--- src/rtl/disp_pkg.sv ---
// Shared types and default parameter values for the multiplexed display scanner.
//   scan_state_t : two-state scan FSM (GUARD = all digits dark, ON = current digit lit)
//   digit_t      : one register-file entry, 4-bit decoder code plus blank flag
package disp_pkg;

  localparam int unsigned NDIG_DFLT      = 4;
  localparam int unsigned SLOT_CYC_DFLT  = 50000;
  localparam int unsigned GUARD_CYC_DFLT = 500;
  localparam int unsigned BLINK_CYC_DFLT = 12500000;

  typedef enum logic {
    GUARD,
    ON
  } scan_state_t;

  typedef struct packed {
    logic [3:0] value;
    logic       blank;
  } digit_t;

endpackage

--- src/rtl/tick_gen.sv ---
// Free-running divider: emits a one-cycle tick every N clock cycles.
//   clk   : clock
//   reset : synchronous active-high reset, restarts the count at zero
//   tick  : high on the last cycle of every N-cycle period
module tick_gen #(
  parameter int unsigned N = 4
) (
  input  logic clk,
  input  logic reset,
  output logic tick
);

  localparam int unsigned CW = (N > 1) ? $clog2(N) : 1;

  logic [CW-1:0] cnt_q;

  assign tick = (cnt_q == CW'(N - 1));

  always_ff @(posedge clk) begin
    if (reset) begin
      cnt_q <= '0;
    end else if (tick) begin
      cnt_q <= '0;
    end else begin
      cnt_q <= cnt_q + 1'b1;
    end
  end

endmodule

--- src/rtl/disp_scan_ctrl.sv ---
// Time-multiplexed 7-segment scan controller with per-digit blank and blink.
//   clk, reset : single clock, synchronous active-high reset
//   wr_en      : one-cycle write strobe into the digit register file
//   wr_addr    : digit index to write (indices >= NDIG are dropped)
//   wr_val     : decoder value code for that digit
//   wr_blank   : 1 blanks the written digit
//   blink_mask : per-digit blink enable, sampled every cycle
//   num        : registered value code for the segment decoder, held per slot
//   digit_sel  : registered one-hot digit enable, all zero while dark
//   slot_done  : one-cycle pulse on the final cycle of each slot
// Each slot is GUARD_CYC dark cycles followed by SLOT_CYC-GUARD_CYC lit cycles.
// GUARD_CYC must be at least 1 and less than SLOT_CYC.
module disp_scan_ctrl
  import disp_pkg::*;
#(
  parameter int unsigned NDIG      = NDIG_DFLT,
  parameter int unsigned SLOT_CYC  = SLOT_CYC_DFLT,
  parameter int unsigned GUARD_CYC = GUARD_CYC_DFLT,
  parameter int unsigned BLINK_CYC = BLINK_CYC_DFLT,
  localparam int unsigned AW       = (NDIG > 1) ? $clog2(NDIG) : 1
) (
  input  logic            clk,
  input  logic            reset,
  input  logic            wr_en,
  input  logic [AW-1:0]   wr_addr,
  input  logic [3:0]      wr_val,
  input  logic            wr_blank,
  input  logic [NDIG-1:0] blink_mask,
  output logic [3:0]      num,
  output logic [NDIG-1:0] digit_sel,
  output logic            slot_done
);

  localparam int unsigned CW = (SLOT_CYC > 1) ? $clog2(SLOT_CYC) : 1;
  localparam logic [CW-1:0] GUARD_LAST = CW'(GUARD_CYC - 1);
  localparam logic [CW-1:0] ON_LAST    = CW'(SLOT_CYC - GUARD_CYC - 1);

  scan_state_t   state_q, state_d;
  logic [CW-1:0] cnt_q, cnt_d;
  logic [AW-1:0] idx_q, idx_d;
  logic          slot_end;

  digit_t        entries_q [NDIG];
  logic          wr_ok;

  logic          blink_tick;
  logic          phase_q, phase_d;

  digit_t        lat_q, lat_d;
  logic [NDIG-1:0] digit_sel_q, digit_sel_d;
  logic          slot_done_q, slot_done_d;
  logic          lit;

  assign wr_ok = (32'(wr_addr) < NDIG);

  // Register file
  always_ff @(posedge clk) begin
    if (reset) begin
      for (int i = 0; i < NDIG; i++) begin
        entries_q[i] <= '{value: 4'h0, blank: 1'b1};
      end
    end else if (wr_en && wr_ok) begin
      entries_q[wr_addr] <= '{value: wr_val, blank: wr_blank};
    end
  end

  // Blink phase, free-running and unrelated to the scan
  tick_gen #(
    .N (BLINK_CYC)
  ) u_blink (
    .clk   (clk),
    .reset (reset),
    .tick  (blink_tick)
  );

  assign phase_d = blink_tick ? ~phase_q : phase_q;

  always_ff @(posedge clk) begin
    if (reset) begin
      phase_q <= 1'b1;
    end else begin
      phase_q <= phase_d;
    end
  end

  // Scan FSM: state register
  always_ff @(posedge clk) begin
    if (reset) begin
      state_q <= GUARD;
      cnt_q   <= '0;
      idx_q   <= '0;
    end else begin
      state_q <= state_d;
      cnt_q   <= cnt_d;
      idx_q   <= idx_d;
    end
  end

  // Scan FSM: next state
  always_comb begin
    state_d  = state_q;
    cnt_d    = cnt_q + 1'b1;
    idx_d    = idx_q;
    slot_end = 1'b0;
    unique case (state_q)
      GUARD: begin
        if (cnt_q == GUARD_LAST) begin
          state_d = ON;
          cnt_d   = '0;
        end
      end
      ON: begin
        if (cnt_q == ON_LAST) begin
          state_d  = GUARD;
          cnt_d    = '0;
          slot_end = 1'b1;
          idx_d    = (idx_q == AW'(NDIG - 1)) ? '0 : idx_q + 1'b1;
        end
      end
      default: begin
        state_d = GUARD;
        cnt_d   = '0;
      end
    endcase
  end

  // Scan FSM: outputs, computed from next state so the registered outputs line up with state_q
  always_comb begin
    lat_d = lat_q;
    if (slot_end) begin
      // Write-first: a write landing on the boundary edge is what the new slot shows
      if (wr_en && wr_ok && (wr_addr == idx_d)) begin
        lat_d = '{value: wr_val, blank: wr_blank};
      end else begin
        lat_d = entries_q[idx_d];
      end
    end
    lit = (state_d == ON) && !lat_d.blank && !(blink_mask[idx_d] && !phase_d);
    digit_sel_d        = '0;
    digit_sel_d[idx_d] = lit;
    slot_done_d = (state_d == ON) && (cnt_d == ON_LAST);
  end

  always_ff @(posedge clk) begin
    if (reset) begin
      lat_q       <= '{value: 4'h0, blank: 1'b1};
      digit_sel_q <= '0;
      slot_done_q <= 1'b0;
    end else begin
      lat_q       <= lat_d;
      digit_sel_q <= digit_sel_d;
      slot_done_q <= slot_done_d;
    end
  end

  assign num       = lat_q.value;
  assign digit_sel = digit_sel_q;
  assign slot_done = slot_done_q;

endmodule

--- config.mk ---
export PLATFORM = ihp-sg13g2
export DESIGN_NAME = disp_scan_ctrl
export DESIGN_NICKNAME = d
export VERILOG_FILES = /design/src/rtl/disp_pkg.sv /design/src/rtl/tick_gen.sv /design/src/rtl/disp_scan_ctrl.sv
export SDC_FILE = /design/constraint.sdc
export NUM_CORES = 1
export LEC_CHECK = 0
export BUFFER_PORTS_ARGS = -buffer_cell sg13g2_buf_2
export CAP_MARGIN = 20
export CORE_MARGIN = 20
export CORE_UTILIZATION = 55
export CTS_CLUSTER_SIZE = 4
export DETAILED_ROUTE_END_ITERATION = 8
export PLACE_DENSITY = 0.84
export SKIP_CTS_REPAIR_TIMING = 1
export SLEW_MARGIN = 30
export SYNTH_ARGS = -nofsm -noshare
export SYNTH_HDL_FRONTEND = slang
export SYNTH_HIERARCHICAL = 1
export SYNTH_SLANG_ARGS = --single-unit
--- constraint.sdc ---
create_clock -name clk -period 1.9 [get_ports clk]
set_input_delay 0.57 -clock clk [delete_from_list [all_inputs] [get_ports clk]]
set_output_delay 0.57 -clock clk [all_outputs]
set_load 0.02 [all_outputs]
==> impl_results.md, run 1 <==
* Cells after Synth at 434
* Required time of the critical path at 2.09 ns
* Gpl congestion at 0.4909
* Placement Cell Area at 7991 sq um
* Slew Limit Fails at 0
* Minimum clock period at approximately 1.7 ns
* Clock Tree Root: buf_4
* Clock Tree Buf Depth at 2
* Final Cycle Share at 0.8693
* Pleak at around 300 nW
* Avg Vias per Cell at around 6
* Final Setup Violations at 0
* Fin cells at 545
* Design Area, Final at 8415 sq um
* Least-Margin Pin Slew at 0.3702 ns
* Clock sink count at 74
* Share of layout cells above drive strength 1 at 0.09358
* Synthesized area per cell at roughly 17 sq um
* Status: finished with violations
* CTS tree: done
* CP startpoint kind: flip-flop
* Cell Chain, Critical Path: and4_2 > nand4_1 > nor4_2 > xor2_1 > a21o_1 > nand4_1 > nor3_1
* Synth top cells by count: dfrbpq_1, nand2_1, o21ai_1
* Die area at around 24000 sq um
* CP max stage cell: dfrbpq_1
* Peak VDD IR at 3.779 mV
* Top delay family on crit path: simple AND/OR/NAND/NOR gates
* Top-count cell post-synth: dfrbpq_1
* Slew Limit Headroom at 0.8523
* Critical Path AT at approximately 1.8 ns
* Hold Vio Cnt, Final at 0
* Clk slew on worst S/H paths at about 0.03 ns
* Failing checks: max-fanout violations
* FILL cells at 623
* Routed WL at roughly 12000 um
* Crit path capture type: flip-flop
* Synth top area cells: dfrbpq_1, o21ai_1, nor3_1, xnor2_1, nand3_1
* Global-route usage over all layers at 0.07208
* Cell taking the most area after synthesis: dfrbpq_1
* Die span in x at around 160 um
* Antenna-violating nets left at 0
* Initial antenna violation count at 0
* Hold slack at 0.2989 ns
* Largest net degree at the start of global routing at 17
* Rows at 29
* Setup CP Type: reg -> reg
* Critical Path Source: u_blink/cnt_q[18]$_SDFF_PP0_
* Post-Synthesis Cell Area at 7352 sq um
* Skew-Pair Late Insertion Delay at 0.33 ns
* Tap cell count at 0
* Cell Count Post-Placement at 522
* Primary FF master, synth: dfrbpq_1
* Vias at 3310
* Post-Route Skew at 0.004076 ns
* Total CTS buffers at 17
* Top cell type's share of synthesized area at 0.4931
* Pre-CTS setup slack at 0.2523 ns
* Antenna diode count at 0
* Die height at 155.6 um
* Worst R2R Setup Slack at 0.25 ns
* Port-buffer cells at 22
* TNS Setup at 0 ns
* Vias in the first global route at 3302
* Ys Warns at 4
* Hold EP: entries_q[0][4]$_SDFFCE_PN0P_
* Fmax at 605.4 MHz
* Hold crit path type: reg -> reg
* Area growth syn-to-layout at 14.46%
* Max-fanout violation count at 1
* Seq/Total Area, Yosys at 0.4931
* CP max FO at 7
* Drt pass-1 iters at 4
* Reg2reg start: u_blink/cnt_q[18]$_SDFF_PP0_
* Hold path cells at 2
* R2r endpoint: digit_sel[3]$_SDFF_PP0_
* Number of DRC markers in iteration 0 at 263
* Layout Nets at 555
* H-tree levels at 4
* Hold path startpoint: entries_q[0][4]$_SDFFCE_PN0P_
* Maximum capacitance violations at 0
* Initial Util at 0.5822
* Post-route DRC at 0
* I/O pin count at 23
* Core ar. at ~13000 sq um
* CP max stage delay at 0.24 ns
* Wire per inst at 21.79 um
* Worst R2R Path Depth at 7
* First-pass GRT wire length at 19940 um
* Crit path buffers/inverters at 0
* Register bit total from synthesis at 74
* Power Density at roughly 390 nW/um^2
* Dpl hpwl at approximately 9200 um
* RSZ-0062 raised after global routing: false
* Cell variety after synth at 39
* Cell mode on critical path: nand4_1
* Total grt overflow at 0
* PnR worst setup slack at 0.2483 ns
## cells by family (layout without fill, tap and decap cells)
| kind of cell | after synthesis | count (layout) | synth area share |
|---|---|---|---|
| other | 2 | 74 | 0.001974 |
| AO/OA/AOI/OAI | 62 | 62 | 0.08760 |
| multiplexers | 14 | 14 | 0.04270 |
| buffers and inverters | 46 | 85 | 0.04640 |
| XOR/XNOR | 33 | 33 | 0.06515 |
| AND/OR/NAND/NOR | 203 | 203 | 0.2631 |
| flip-flops | 74 | 74 | 0.4931 |
## worst max-delay path by stage
stage,slack [ns],depth (start not counted),to
final,0.25,7,digit_sel[3]$_SDFF_PP0_
after floorplan,0.29,8,digit_sel[1]$_SDFF_PP0_
after global placement,0.37,7,digit_sel[3]$_SDFF_PP0_
after detailed placement,0.25,7,digit_sel[3]$_SDFF_PP0_
after global routing,0.13,7,digit_sel[3]$_SDFF_PP0_
after CTS,0.23,7,digit_sel[3]$_SDFF_PP0_
## layout by cell type (no fill, tap or decap), types with 6 or more instances in the layout
cell,Yosys,layout
and4_1,6,6
tiehi,2,74
nor2b_1,10,10
nor2_1,22,22
a221oi_1,12,12
a21oi_1,14,14
o21ai_1,31,31
nand3b_1,6,6
or2_1,9,9
mux2_1,11,11
nor3_1,28,28
nand4_1,20,20
nand2_1,32,32
dfrbpq_1,74,74
xor2_1,16,16
nand2b_1,13,13
inv_1,18,24
nor4_1,6,6
nand3_1,26,26
buf_1,20,22
buf_8,1,16
buf_2,5,22
xnor2_1,17,17
## state kept, by name, indices dropped and copies added, names as in the netlist, 2 cells and up
register / cells
entries_q: 20
u_blink/cnt_q: 24
cnt_q: 16
digit_sel: 4
num: 4
idx_q: 2
## stage by stage
stage	utilization	total power [mW]
floorplan	-	2.218
global placement	0.6328	2.244
detailed placement	0.6328	2.248
CTS	0.6664	3.300
global route	0.6664	3.383
finish	0.6664	3.282
## where the power goes
part	switching (mW)	total, mW	internal (mW)
registers	0.0135	2.14	2.12
logic	0.0591	0.0961	0.0370
clock network	0.407	1.05	0.643
total	0.480	3.28	2.80
## area by class of cell
type,instances,area (sq um),area share
Clock buffer,17,391.9,0.04657
Clock inverter,6,32.66,0.003881
Inverter,18,97.98,0.01164
Multi-Input combinational cell,312,3371,0.4006
Sequential cell,74,3625,0.4308
Tie cell,74,537.1,0.06382
Timing Repair Buffer,44,359.3,0.04269
## worst min-delay path: cells and delay by family, from the launching register on
family	cells	cell delay [ns]
flip-flops	1	0.17
AO/OA/AOI/OAI	1	0.05
AND/OR/NAND/NOR	1	0.04
## per-layer routing
metal   up-vias  routed length, um  GRT usage  part of all wire
Metal5        -                  0          0                 0
Metal1     1740                  -          -                 -
Metal4        0                509   0.001340             0.043
Metal3       98               4853     0.1061              0.41
Metal2     1472               6509     0.1916              0.55
Power figures use the tool's default switching activity.
==> run 2, diff against run 1 <==
--- a/config.mk
+++ b/config.mk
@@ -8,10 +8,10 @@
 export BUFFER_PORTS_ARGS = -buffer_cell sg13g2_buf_2
 export CAP_MARGIN = 20
 export CORE_MARGIN = 20
-export CORE_UTILIZATION = 55
+export CORE_UTILIZATION = 50
 export CTS_CLUSTER_SIZE = 4
 export DETAILED_ROUTE_END_ITERATION = 8
-export PLACE_DENSITY = 0.84
+export PLACE_DENSITY = 0.78
 export SKIP_CTS_REPAIR_TIMING = 1
 export SLEW_MARGIN = 30
 export SYNTH_ARGS = -nofsm -noshare
==> run 2 against run 1 <==
Effect of this change:
- the run still ends with max-fanout violations unresolved
- register-to-register slack about the same
- via count rose by 0.79%
- clock power barely moved
- global-route usage decreased by 0.53 points
- utilization down 7.2 points
- clock-buffer cell count unchanged
- sequential share of layout area decreased by 0.074 points
- first-iteration DRC count down 21%
- flip-flop and latch count stayed put
- non-clock buffer count is 2 higher
- largest cell class unchanged
- highest routed layer unchanged
==> impl_results.md, run 2 (synthesized netlist as in run 1, its figures left out) <==
* Status: finished with violations
* Failing checks: max-fanout violations
* Overall Power at 3.304 mW
* First-pass GRT wire length at 20170 um
* H-tree levels at 4
* Hold path cells at 2
* Die area at 26000 sq um
* Hold Vio Cnt, Final at 0
* Clock Tree Root: buf_4
* Post-Route Skew at 0.005218 ns
* I/O pin count at 23
* Final Setup Violations at 0
* Post-route DRC at 0
* Drt pass-1 iters at 4
* Area growth syn-to-layout at 14.66%
* Vias at 3336
* CP max FO at 7
* Peak VDD IR at around 4.2 mV
* Initial Util at 0.5187
* Pleak at 390.1 nW
* Routed WL at 12080 um
* Clk slew on worst S/H paths at 0.03 ns
* Setup CP Type: reg -> reg
* Post-layout util at 0.5947
* Gpl congestion at 0.4885
* Clock sink count at 74
* Metal4 Use GR at 0.002104
* Initial antenna violation count at 0
* Tap cell count at 0
* Least-Margin Pin Slew at 0.3434 ns
* Largest net degree at the start of global routing at 17
* Biggest register: u_blink/cnt_q
* Antenna diode count at 0
* Number of DRC markers in iteration 0 at 207
* Rows at 31
* Slew Limit Fails at 0
* CP startpoint kind: flip-flop
* Avg Vias per Cell at around 6.1
* Hold path startpoint: entries_q[3][4]$_DFFE_PP_
* Die span in x at ~160 um
* Critical Path AT at 1.85 ns
* Reg2reg start: u_blink/cnt_q[18]$_SDFF_PP0_
* Power Density at 391.9 nW/um^2
* Port-buffer cells at 22
* Maximum capacitance violations at 0
* RSZ-0062 raised after global routing: false
* Minimum clock period at 1.655 ns
* Hold slack at 0.2969 ns
* Fmax at slightly above 600 MHz
* Final Cycle Share at 0.8713
* Wire per inst at 22.07 um
* Die height at 161.3 um
* TNS Setup at 0 ns
* Commonest non-fill, non-tap cells in the layout: dfrbpq_1, tiehi, nand2_1
* GR Util Metal2 at 0.1739
* Skew-Pair Late Insertion Delay at 0.34 ns
* Metal3 usage at 0.1001
* Share of layout cells above drive strength 1 at 0.09324
* Worst R2R Path Depth at 7
* Hold EP: entries_q[3][4]$_DFFE_PP_
* Max-fanout violation count at 1
* Antenna-violating nets left at 0
* Global-route usage over all layers at 0.06674
* Layout Nets at about 560
* Total CTS buffers at 17
* Dpl hpwl at 9141 um
* Clock Tree Buf Depth at 2
* Top Registers: u_blink/cnt_q x24, entries_q x20, cnt_q x16
* Total grt overflow at 0
* Worst R2R Setup Slack at about 0.24 ns
* Largest register FFs at 24
* Required time of the critical path at 2.10 ns
* Slew Limit Headroom at 0.8630
* Core ar. at 14170 sq um
* Hold crit path type: reg -> reg
* Most Used Layer, Global Route: Metal2
* CTS tree: done
* Vias in the first global route at 3374
* R2r endpoint: digit_sel[2]$_SDFF_PP0_
* Crit path capture type: flip-flop
[run 2: changes by cell type in the layout (fill, tap and decap cells not counted)]
cell,previous run,this run
buf_1,22,24
[run 2: worst max path at each step]
stage | startpoint | end | depth (start not counted)
global route | u_blink/cnt_q[0]$_SDFF_PP0_ | digit_sel[3]$_SDFF_PP0_ | 7
CTS | u_blink/cnt_q[18]$_SDFF_PP0_ | digit_sel[3]$_SDFF_PP0_ | 7
detailed placement | u_blink/cnt_q[18]$_SDFF_PP0_ | digit_sel[3]$_SDFF_PP0_ | 7
finish | u_blink/cnt_q[18]$_SDFF_PP0_ | digit_sel[2]$_SDFF_PP0_ | 7
floorplan | u_blink/cnt_q[18]$_SDFF_PP0_ | digit_sel[1]$_SDFF_PP0_ | 8
global placement | u_blink/cnt_q[18]$_SDFF_PP0_ | digit_sel[1]$_SDFF_PP0_ | 7
[run 2: area by class of cell]
class	count	area (sq um)
Multi-Input combinational cell	312	3371
Inverter	18	97.98
Fill cell	783	5744
Timing Repair Buffer	46	373.8
Tie cell	74	537.1
Clock inverter	6	32.66
Sequential cell	74	3625
Clock buffer	17	391.9
[run 2: per-stage QoR]
stage               setup WS [ns]  instance area (sq um)  instances
global placement           0.3735                   8005        524
global route               0.1073                   8430        547
floorplan                  0.2887                   7875        506
detailed placement         0.2892                   8005        524
finish                     0.2445                   8430        547
CTS                        0.2636                   8430        547
[run 2: critical path: stages (launching register included)]
cell	delay (ns)
dfrbpq_1	0.24
and4_2	0.23
nand4_1	0.20
nor4_2	0.22
xor2_1	0.20
a21o_1	0.11
nand4_1	0.20
a21oi_1	0.12
[run 2: metal layers]
layer,up-vias,wire length [um],share of wire
Metal1,1748,-,-
Metal2,1479,6463,0.54
Metal3,109,5003,0.41
Metal4,0,608,0.050
Metal5,-,0,0
[run 2: where the power goes]
group          internal, mW  switching [mW]
registers              2.12          0.0141
logic                0.0373          0.0592
clock network         0.644           0.428
